**src/rtl/bitblaster_controller.sv**
```systemverilog
// bitblaster_controller: timestep sequencer that latches an instruction and issues
// register-file, bus and ALU controls decoded from the current timestep and IR.
module bitblaster_controller (
    input  logic       CLKb,
    input  logic       Clr,
    input  logic       Exec,
    input  logic [9:0] INSTR,
    output logic [9:0] IR,
    output logic       ENW,
    output logic       ENR0,
    output logic       ENR1,
    output logic [1:0] WRA,
    output logic [1:0] RDA0,
    output logic [1:0] RDA1,
    output logic       Extrn,
    output logic       Ain,
    output logic       Gin,
    output logic       Gout,
    output logic [3:0] ALU_FN,
    output logic       Busy,
    output logic       Done,
    output logic [1:0] T
);
    typedef enum logic [1:0] {T0, T1, T2, T3} tstep_e;
    tstep_e     t_q;
    logic [9:0] ir_q;
    logic [3:0] op;
    logic [1:0] rx, ry;
    logic       is_alu, is_load, is_copy, in_t1, in_t2, in_t3;
    assign op      = ir_q[9:6];
    assign rx      = ir_q[5:4];
    assign ry      = ir_q[3:2];
    assign is_alu  = !op[3] && (op[2:1] != 2'b00);
    assign is_load = (op == 4'b0000);
    assign is_copy = (op == 4'b0001);
    assign in_t1   = (t_q == T1);
    assign in_t2   = (t_q == T2);
    assign in_t3   = (t_q == T3);
    // Exec is only looked at in T0, so requests during an operation are dropped.
    always_ff @(posedge CLKb or posedge Clr) begin
        if (Clr) begin
            t_q  <= T0;
            ir_q <= '0;
        end else begin
            case (t_q)
                T0: if (Exec) begin
                    t_q  <= T1;
                    ir_q <= INSTR;
                end
                T1: t_q <= is_alu ? T2 : T0;
                T2: t_q <= T3;
                default: t_q <= T0;
            endcase
        end
    end
    assign IR     = ir_q;
    assign T      = t_q;
    assign Busy   = (t_q != T0);
    assign Extrn  = in_t1 && is_load;
    assign ENR0   = in_t1 && (is_copy || is_alu);
    assign RDA0   = ENR0 ? (is_copy ? ry : rx) : 2'b00;
    assign Ain    = in_t1 && is_alu;
    assign ENR1   = in_t2 && is_alu;
    assign RDA1   = ENR1 ? ry : 2'b00;
    assign Gin    = in_t2 && is_alu;
    assign ALU_FN = Gin ? op : 4'b0000;
    assign Gout   = in_t3 && is_alu;
    // The single register write always coincides with the final step.
    assign ENW    = (in_t1 && (is_load || is_copy)) || (in_t3 && is_alu);
    assign WRA    = ENW ? rx : 2'b00;
    assign Done   = (in_t1 && !is_alu) || (in_t3 && is_alu);
endmodule

```
**config.mk**
```make
export PLATFORM = ihp-sg13g2
export DESIGN_NAME = bitblaster_controller
export DESIGN_NICKNAME = d
export VERILOG_FILES = /design/src/rtl/bitblaster_controller.sv
export SDC_FILE = /design/constraint.sdc
export NUM_CORES = 1
export LEC_CHECK = 0
export BUFFER_PORTS_ARGS = -buffer_cell sg13g2_buf_2
export CAP_MARGIN = 10
export CELL_PAD_IN_SITES_DETAIL_PLACEMENT = 0
export CELL_PAD_IN_SITES_GLOBAL_PLACEMENT = 1
export CORE_AREA = 17 17 80 83
export DETAILED_ROUTE_END_ITERATION = 6
export DIE_AREA = 0 0 97 100
export PLACE_DENSITY = 0.7
export SKIP_CTS_REPAIR_TIMING = 1
export SLEW_MARGIN = 20
export SYNTH_ARGS = -nofsm -noshare
export SYNTH_HDL_FRONTEND = slang
export SYNTH_SLANG_ARGS = --single-unit
```
**constraint.sdc**
```tcl
create_clock -name CLKb -period 2.2 [get_ports CLKb]
set_clock_uncertainty 0.2 [all_clocks]
set_input_delay 0.33 -clock CLKb [delete_from_list [all_inputs] [get_ports CLKb]]
set_output_delay 0.33 -clock CLKb [all_outputs]
set_load 0.01 [all_outputs]
```
# Word-level counts from Yosys, hierarchy flattened
# Index checks and enable logic that the tools add are counted.
# Widths: inputs -> output; s select.
[word_totals] ff_bits=12 latch_bits=0 mem_bits_rw=0 mem_bits_ro=0 input_bits=13 output_inout_bits=31 elab_cells=34 mem_count=0
[classes] n_addsub=0 mul=0 div_mod_pow=0 magnitude_cmp=0 eq_ne=5 n_shift=0 muxes=8 bitwise_logic=0 reduce_logical=19
[ops] cell="$mux 2" n=6
[ops] cell="$logic_and 1x1->1" n=8
[ops] cell="$pmux 2 s3" n=1
[ops] cell="$eq 2x2->1 const B" n=2
[ops] cell="$eq 4x1->1 const B" n=1
[ops] cell="$logic_not 4->1" n=1
[ops] cell="$logic_or 1x1->1" n=4
[ops] cell="$mux 4" n=1
[ops] cell="$reduce_bool 2->1" n=2
[ops] cell="$eq 2x1->1 const B" n=1
[ops] cell="$logic_not 1->1" n=2
[ops] cell="$logic_not 2->1" n=1
[ops] cell="$ne 2x2->1 const B" n=1
[ops] cell="$reduce_and 2->1" n=1

# Logic depth before layout (Yosys ltp)
# Gate-level depths: netlist (run 1).
[logic_depth] word_depth=5 mapped_depth=4 ltp_nobuf=3

# Worst setup path after synthesis (run 1)
# No wires, ideal clock.
[synth_path] path_kind="register to output" start="reg t_q[1] (netlist: T[1])" end="out WRA[0]" arrival_time_ns=0.712 t_required_ns=1.670 path_slack_ns=0.958 stages_incl_launch_ff=4 path_buffers=0 path_cell_list="dfrbpq_1 > or3_2 > a21oi_1 > and2_1"
[synth_between] elab_chain_cells=4 elab_cells_between_ends=6 cone_classes="2 x eq/ne; 1 x mux; 3 x reduce/logical"
[synth_rtl] element="start, declared" line_no="25" text="tstep_e t_q;"
[synth_rtl] element="start signal, assigned" line_no="50" text="T1: t_q <= is_alu ? T2 : T0;"
[synth_rtl] element="$eq 2x1->1 / $eq 2x2->1 (equally long branches)" line_no="36, 38"
[synth_rtl] element="$logic_and 1x1->1" line_no="69" text="assign ENW = (in_t1 && (is_load || is_copy)) || (in_t3 && is_alu);"
[synth_rtl] element="$logic_or 1x1->1 *" line_no="69"
[synth_rtl] element="net ENW" line_no="9" text="output logic ENW,"
[synth_rtl] element="$mux 2 *" line_no="70" text="assign WRA = ENW ? rx : 2'b00;"
[synth_rtl] element="end, declared" line_no="12" text="output logic [1:0] WRA,"
# The timed path passes the listed nets; every way through them passes the cells marked *.

# Final worst setup path (run 1)
[layout_path] start="reg t_q[1] (netlist: T[1])" end="out ALU_FN[0]"
[layout_between] elab_chain_cells=3
[layout_rtl] element="$eq 2x2->1" line_no="37" text="assign in_t2 = (t_q == T2);"
[layout_rtl] element="$logic_and 1x1->1" line_no="65" text="assign Gin = in_t2 && is_alu;"
[layout_rtl] element="$mux 4" line_no="66" text="assign ALU_FN = Gin ? op : 4'b0000;"
[layout_rtl] element="end, declared" line_no="19" text="output logic [3:0] ALU_FN,"
# Every way passes these cells.

==> results of run 1 <==
-- synth_stat cells --
master	number	share of area
o21ai_1	5	0.038
inv_1	5	0.023
dfrbpq_1	12	0.50
nand2b_1	2	0.015
a21oi_1	5	0.038
or3_2	2	0.024
and3_1	2	0.021
nor3_1	1	0.0076
nor3_2	1	0.014
nand4_1	2	0.018
and2_1	8	0.061
tielo	1	0.0061
buf_1	2	0.012
or2_1	3	0.023
mux2_1	10	0.15
nor2b_1	1	0.0076
buf_8	1	0.020
nor2_1	1	0.0061
nand2_1	1	0.0061
nor2_2	1	0.0092
-- power groups by stage --
stage          clock (mW)  sequential [mW]  combinational [mW]
2_1_floorplan           0            0.530               0.213
3_3_place_gp            0            0.515               0.417
3_5_place_dp            0            0.518               0.416
4_1_cts            0.0691            0.514               0.419
5_1_grt            0.0756            0.528               0.451
6_report           0.0673            0.511               0.413
-- worst reg2reg max path, stage by stage, from the launching register on --
cell and delay [ns]:
dfrbpq_1 0.20, buf_1 0.16, or2_1 0.12, or2_1 0.15
buf_1 0.21, mux2_1 0.20
-- sequential cells by signal, summed over array words and instances, names as in the netlist --
signal / count
T: 2
IR: 10
-- per-stage QoR --
stage / area [um2] / setup slack (ns) / hold slack (ns) / total power, mW
final: 1590 / 0.607 / 0.124 / 0.992
after global routing: 1590 / 0.502 / 0.139 / 1.05
after CTS: 1590 / 0.620 / 0.129 / 1.00
after detailed placement: 1560 / 0.822 / 0.109 / 0.934
after global placement: 1560 / 0.835 / 0.110 / 0.932
after floorplan: 1190 / 0.958 / 0.107 / 0.743
-- cell type report --
type,count,share of cell area
tie cells,1,0.00458
repair buffers,46,0.259
multi-input cells,45,0.332
inverters,5,0.0172
flip-flops and latches,12,0.371
clock buffers,3,0.0172
-- metal layers --
metal,global-route usage,vias up
Metal1,-,325
Metal2,0.108,253
Metal5,0,-
Metal4,0,0
Metal3,0.0714,2
-- path summary, 6_finish.rpt --
check | endpoint | slack [ns] | depth (start not counted)
worst min register to register | IR[1] | 0.12 | 1
worst max register to register | IR[1] | 0.84 | 5
worst max-delay path | ALU_FN[0] | 0.61 | 5
min in group asynchronous | IR[7] | 0.27 | 2
worst min-delay path | IR[1] | 0.12 | 1
max in group asynchronous | IR[3] | 1.27 | 3
-- cell families after synthesis --
family | Yosys count
other | 1
and+or+nand+nor | 25
buffers and inverters | 8
AOI/OAI and AO/OA | 10
muxes | 10
DFF | 12
==> results.ini, run 1 <==
[global_route]
antenna_found_initial=0
grt_pass1_vias=647
grt_pass1_wl_um=4440
grt.total_usage=0.0436
grt_max_degree=9
grt-ovfl-total=0

[route]
drt_iter0_markers=50
wl_metal3_um=1380
wl_metal2_um=1500
vias=580
wl_metal4_um=25
drc_errors=0
top_layer=Metal4
vias_per_cell=5.18
wl_um=2910
wl_per_cell_um=25.9
ant_nets=0
drtPass1Iterations=4

[layout]
layout-drive-gt1-share=0.438
final_util=0.420
multiInputGateArea_um2=526
final_cells=112
final_cell_mix=45 x buf_2, 12 x dfrbpq_1, 10 x mux2_1, 8 x and2_1
final.fill_count=256
diodes=0
synthToLayoutAreaGrowth_pct=33.6
regArea_um2=588
finalNetCount=127
layout_commonest_cell=buf_2

[placement]
place_inst=109
dpl.hpwl_um=2440
place.gp.congestion=0.559
io_buffers=42

[sta]
maxSlewViolCount=0
hold_violations=0
setup_viol=0
rsz0062_at_grt=false
fin_crit_sh=0.724
tightest_slew_ns=0.217
fmax_mhz=628
setup_tns_ns=0
drv_fanout=0
max_slew_margin=0.913
min_period_ns=1.59

[worst_setup_path]
critical_path_class=register to output port
worstPathCellList=buf_1 -> nand2b_1 -> nor3_2 -> and2_1 -> buf_2
arrival_ns=1.06
path_buf_inv=2
critPathTopFamily=simple AND/OR/NAND/NOR gates
cp-end-kind=output port
cpPeakStageDelay_ns=0.20
r2r_start=T[1]
cp-startpoint=T[1]
critPathLaunchType=register
critPathMaxFanout=8
cp.required_ns=1.67
cp_slowest_cell=dfrbpq_1

[min_path]
hold_class=register to register
min-delay-start=IR[1]

[floorplan]
ios=44
die_h_um=100
core_mm2=0.00377
tapCellCount=0
initial_utilization=0.314
die_w_um=97
placementRows=16
design.die.area_mm2=0.00970

[synthesis]
syn_nets=79
syn-cell-area_mm2=0.00119
synthSimpleGateAreaFrac=0.214
synth_xor_area_frac=0
yosysUniqueCellTypes=20
ys_seq_elements=12
yosys_warnings=1
synth_comb_area_leader=simple AND/OR/NAND/NOR gates
synth_compound_area_frac=0.0765
syn_inst=66
synth.area.mux_share=0.153
synth.yosys.seq_area_share=0.495
synth_area_per_cell_um2=18.0

[power_and_ir_drop]
p_leak_nw=143
switching_share=0.316
comb_power_share=0.417
p_int_mw=0.678
p_per_area_mw_per_mm2=625
ir_worst_vdd_v=0.00232
p_sw_mw=0.313
power_frac_clock=0.068
seq_power_share=0.515

[clock_tree]
clock_latency_ns=0.16
clock_sinks=12
htree_levels=1
path_clk_slew_ns=0.07
cts_tree=built
clk_path_buf_depth=2
numCtsBuffers=3
cts_root_buf=buf_2

[job]
drv_cap=0

[outcome]
status=finished clean

No activity file was read; power rests on OpenSTA's default activity.
==> inputs of run 2 (changes only) <==
==> constraint.sdc (replaced) <==
create_clock -name CLKb -period 1.6 [get_ports CLKb]
set_clock_uncertainty 0.2 [all_clocks]
set_input_delay 0.24 -clock CLKb [delete_from_list [all_inputs] [get_ports CLKb]]
set_output_delay 0.24 -clock CLKb [all_outputs]
set_load 0.01 [all_outputs]
==> results.ini, run 2 (synthesis gave the netlist of run 1 again) <==
[outcome]
status=finished clean

[worst_setup_path]
critPathMaxFanout=8  ; unchanged
r2r_end=IR[5]
r2r_start=T[1]
critical_path_class=register to output port
cpPeakStageDelay_ns=0.28  ; +0.08 ns
cp-end-kind=output port
ff2ff_setup_slack_ns=0.35  ; -0.49 ns
cp.required_ns=1.16  ; -0.51 ns
r2r_cells=4  ; -1
cp_slowest_cell=dfrbpq_1
path_buf_inv=1  ; -1
worstPathCellList=nor2_2 -> nor3_2 -> and2_1 -> buf_2
critPathLaunchType=register
critPathTopFamily=simple AND/OR/NAND/NOR gates
arrival_ns=0.99  ; -0.07 ns

[global_route]
grt_pass1_vias=652  ; +0.77%
grt_max_degree=9  ; unchanged
grt_pass1_wl_um=4410  ; -0.65%
grt-ovfl-total=0  ; unchanged
grt.total_usage=0.0442  ; +0.000669
antenna_found_initial=0  ; unchanged

[min_path]
hold_depth=2  ; +1
hold_class=input pin to register
min-delay-start=INSTR[8]
holdPathEnd=IR[8]

[placement]
io_buffers=42  ; unchanged
dpl.hpwl_um=2440  ; about the same
place.gp.congestion=0.554  ; -0.75%
place_inst=109  ; unchanged
place_ws_ns=0.362  ; -0.460 ns

[layout]
layout-drive-gt1-share=0.438  ; unchanged
final_cell_mix=45 x buf_2, 12 x dfrbpq_1, 10 x mux2_1, 8 x and2_1
synthToLayoutAreaGrowth_pct=33.6  ; unchanged
final.fill_count=252  ; -1.6%
diodes=0  ; unchanged
finalNetCount=127  ; unchanged
layout_commonest_cell=buf_2
largest_register_ffs=10  ; unchanged
final_cells=112  ; unchanged

[power_and_ir_drop]
total_power_mw=1.37  ; +38%
ir_worst_vdd_v=0.00665  ; +190%
p_per_area_mw_per_mm2=861  ; +38%
p_leak_nw=142  ; -0.28%

[route]
vias_per_cell=5.30  ; +2.4%
wl_metal4_um=12  ; -52%
drt_iter0_markers=14  ; -72%
drc_errors=0  ; unchanged
vias=594  ; +2.4%
wl_um=2930  ; +0.96%
drtPass1Iterations=4  ; unchanged
wl_metal2_um=1460  ; -2.9%
ant_nets=0  ; unchanged
wl_metal3_um=1460  ; +6.1%
wl_per_cell_um=26.2  ; +0.96%

[sta]
max_slew_margin=0.913  ; about the same
drv_fanout=0  ; unchanged
min_period_ns=1.43
setup_ws_ns=0.172  ; -0.435 ns
setup_tns_ns=0  ; unchanged
hold_violations=0  ; unchanged
rsz0062_at_grt=false
fin_crit_sh=0.893
tightest_slew_ns=0.218  ; +0.000630 ns
maxSlewViolCount=0  ; unchanged
setup_viol=0  ; unchanged
fmax_mhz=700

[job]
drv_cap=0  ; unchanged

[floorplan]
core_mm2=0.00377  ; unchanged
die_w_um=97  ; unchanged
die_h_um=100  ; unchanged
placementRows=16  ; unchanged
initial_utilization=0.314  ; unchanged
design.die.area_mm2=0.00970  ; unchanged
ios=44  ; unchanged
tapCellCount=0  ; unchanged

[clock_tree]
clock_latency_ns=0.16  ; about the same
clock_sinks=12  ; unchanged
path_clk_slew_ns=0.07  ; about the same
cts_tree=built
htree_levels=1  ; unchanged
numCtsBuffers=3  ; unchanged
cts_root_buf=buf_2
clk_path_buf_depth=2  ; unchanged

run 2: cell counts in the layout (fill, tap and decap cells not counted):
No cell type changed its count.
run 2: per-stage QoR:
| stage | util | area [um2] | hold slack (ns) |
|---|---|---|---|
| floorplan | - | 1190 | 0.107 |
| global placement | 0.413 | 1560 | 0.110 |
| detailed placement | 0.413 | 1560 | 0.116 |
| CTS | 0.420 | 1590 | 0.0563 |
| global route | 0.420 | 1590 | 0.0409 |
| finish | 0.420 | 1590 | 0.0631 |
run 2: cell type report:
| cell class | instances | area [um2] | area share |
|---|---|---|---|
| sequential | 12 | 588 | 0.371 |
| multi-input combinational | 45 | 526 | 0.332 |
| timing repair buffer | 46 | 410 | 0.259 |
| clock buffer | 3 | 27.2 | 0.0172 |
| inverter | 5 | 27.2 | 0.0172 |
| tie | 1 | 7.26 | 0.00458 |
run 2: power by group:
group	total (mW)	switching [mW]	internal (mW)
Combinational	0.553	0.257	0.295
Sequential	0.718	0.118	0.600
Clock	0.0944	0.0567	0.0375
run 2: worst max-delay path by stage:
stage | end | from | cells after the start | slack (ns)
after floorplan | WRA[0] | T[1] | 3 | 0.45
after global placement | IR[8] | T[1] | 4 | 0.37
after detailed placement | IR[7] | T[1] | 4 | 0.36
after CTS | ALU_FN[0] | IR[7] | 4 | 0.16
after global routing | ALU_FN[2] | IR[7] | 4 | 0.08
final | ALU_FN[0] | IR[7] | 4 | 0.17
run 2: routing by layer:
layer	vias up	track usage	part of all wire
Metal5	-	0	0
Metal4	0	0	0.0041
Metal3	3	0.0744	0.50
Metal2	267	0.107	0.50
Metal1	324	-	-
==> inputs of run 3 (changes only) <==
--- a/config.mk
+++ b/config.mk
@@ -10,6 +10,7 @@
 export CELL_PAD_IN_SITES_DETAIL_PLACEMENT = 0
 export CELL_PAD_IN_SITES_GLOBAL_PLACEMENT = 1
 export CORE_AREA = 17 17 80 83
+export CTS_BUF_LIST = sg13g2_buf_8 sg13g2_buf_16
 export DETAILED_ROUTE_END_ITERATION = 6
 export DIE_AREA = 0 0 97 100
 export PLACE_DENSITY = 0.7
==> results.ini, run 3 (synthesis gave the netlist of run 1 again) <==
[layout]
layout_commonest_cell=buf_2
finalInstanceArea_mm2=0.00163  ; +2.7%
finalNetCount=127  ; unchanged
largest_register_ffs=10  ; unchanged
final_util=0.432  ; +0.0115
final.fill_count=247  ; -2.0%
synthToLayoutAreaGrowth_pct=37.3
final_cell_mix=42 x buf_2, 12 x dfrbpq_1, 10 x mux2_1, 8 x and2_1
final_cells=112  ; unchanged
layout-drive-gt1-share=0.438  ; unchanged
diodes=0  ; unchanged

[sta]
setup_tns_ns=0  ; unchanged
drv_fanout=0  ; unchanged
min_period_ns=1.37  ; -0.0571 ns
fin_crit_sh=0.857  ; -0.0357
setup_ws_ns=0.229  ; +0.0571 ns
maxSlewViolCount=0  ; unchanged
max_slew_margin=0.912  ; -0.000969
hold_violations=0  ; unchanged
tightest_slew_ns=0.220  ; +0.00243 ns
setup_viol=0  ; unchanged
fmax_mhz=729  ; +4.2%
fin_hold_ws_ns=0.108  ; +0.0447 ns
rsz0062_at_grt=false

[clock_tree]
numCtsBuffers=3  ; unchanged
cts_tree=built
htree_levels=1  ; unchanged
clock_latency_ns=0.12  ; -0.04 ns
path_clk_slew_ns=0.03  ; -0.04 ns
clock_sinks=12  ; unchanged
cts_root_buf=buf_8
clk_path_buf_depth=2  ; unchanged

[global_route]
grt_max_degree=9  ; unchanged
grt_pass1_wl_um=4410  ; +0.16%
grt_pass1_vias=654  ; +0.31%
antenna_found_initial=0  ; unchanged
grt-ovfl-total=0  ; unchanged
grt.total_usage=0.0444  ; +0.000111

[route]
drt_iter0_markers=22  ; +8
drtPass1Iterations=4  ; unchanged
vias_per_cell=5.26  ; -0.84%
vias=589  ; -0.84%
ant_nets=0  ; unchanged
wl_per_cell_um=26.1  ; -0.27%
wl_um=2930  ; -0.27%
drc_errors=0  ; unchanged

[power_and_ir_drop]
p_per_area_mw_per_mm2=908  ; +5.5%
p_leak_nw=141  ; -0.59%
ir_worst_vdd_v=0.00760  ; +14%
total_power_mw=1.48  ; +8.4%

[min_path]
hold_class=input pin to register
min-delay-start=INSTR[5]

[placement]
dpl.hpwl_um=2440  ; unchanged
place_inst=109  ; unchanged
placed_cell_area_mm2=0.00156  ; unchanged
place.gp.congestion=0.554  ; unchanged
place_ws_ns=0.362  ; unchanged
io_buffers=42  ; unchanged

[floorplan]
ios=44  ; unchanged
placementRows=16  ; unchanged
core_mm2=0.00377  ; unchanged
tapCellCount=0  ; unchanged
design.die.area_mm2=0.00970  ; unchanged
die_w_um=97  ; unchanged
die_h_um=100  ; unchanged
initial_utilization=0.314  ; unchanged

[outcome]
status=finished clean

[worst_setup_path]
cp-startpoint=T[0]
cp.required_ns=1.16  ; about the same
critical_path_class=register to output port
cp-end-kind=output port
critPathLaunchType=register
r2r_start=T[1]
arrival_ns=0.93  ; -0.06 ns
critPathMaxFanout=7  ; -1

[job]
drv_cap=0  ; unchanged

run 3: cell types whose count changed in the layout (fill, tap and decap cells not counted):
| cell | change |
|---|---|
| buf_8 | +3 |
| buf_2 | -3 |
run 3: area by class of cell:
cell class	count	area, um2	share of cell area
multi-input combinational	45	526	0.323
tie	1	7.26	0.00445
inverter	5	27.2	0.0167
sequential	12	588	0.361
clock buffer	3	70.8	0.0434
timing repair buffer	46	410	0.252
run 3: final timing paths:
kind / endpoint / slack [ns] / cells past startpoint
max in group asynchronous: IR[5] / 0.69 / 3
worst min register to register: IR[0] / 0.12 / 1
worst max-delay path: Extrn / 0.23 / 4
min in group asynchronous: T[0] / 0.22 / 2
worst max register to register: IR[7] / 0.36 / 4
worst min-delay path: IR[5] / 0.11 / 2
run 3: power breakdown:
part / total (mW) / internal (mW) / switching (mW)
logic: 0.553 / 0.295 / 0.257
clock network: 0.204 / 0.138 / 0.0660
registers: 0.723 / 0.604 / 0.118
run 3: worst max-delay path, stage by stage (launching register included):
cell      delay, ns
dfrbpq_1       0.24
nor2b_1        0.15
nand2_1        0.18
nor3_1         0.12
buf_2          0.12
run 3: per-layer routing:
| layer | up-vias | track usage | wire, um |
|---|---|---|---|
| Metal5 | - | 0 | 0 |
| Metal4 | 0 | 0 | 12 |
| Metal2 | 262 | 0.108 | 1470 |
| Metal1 | 324 | - | - |
| Metal3 | 3 | 0.0744 | 1440 |
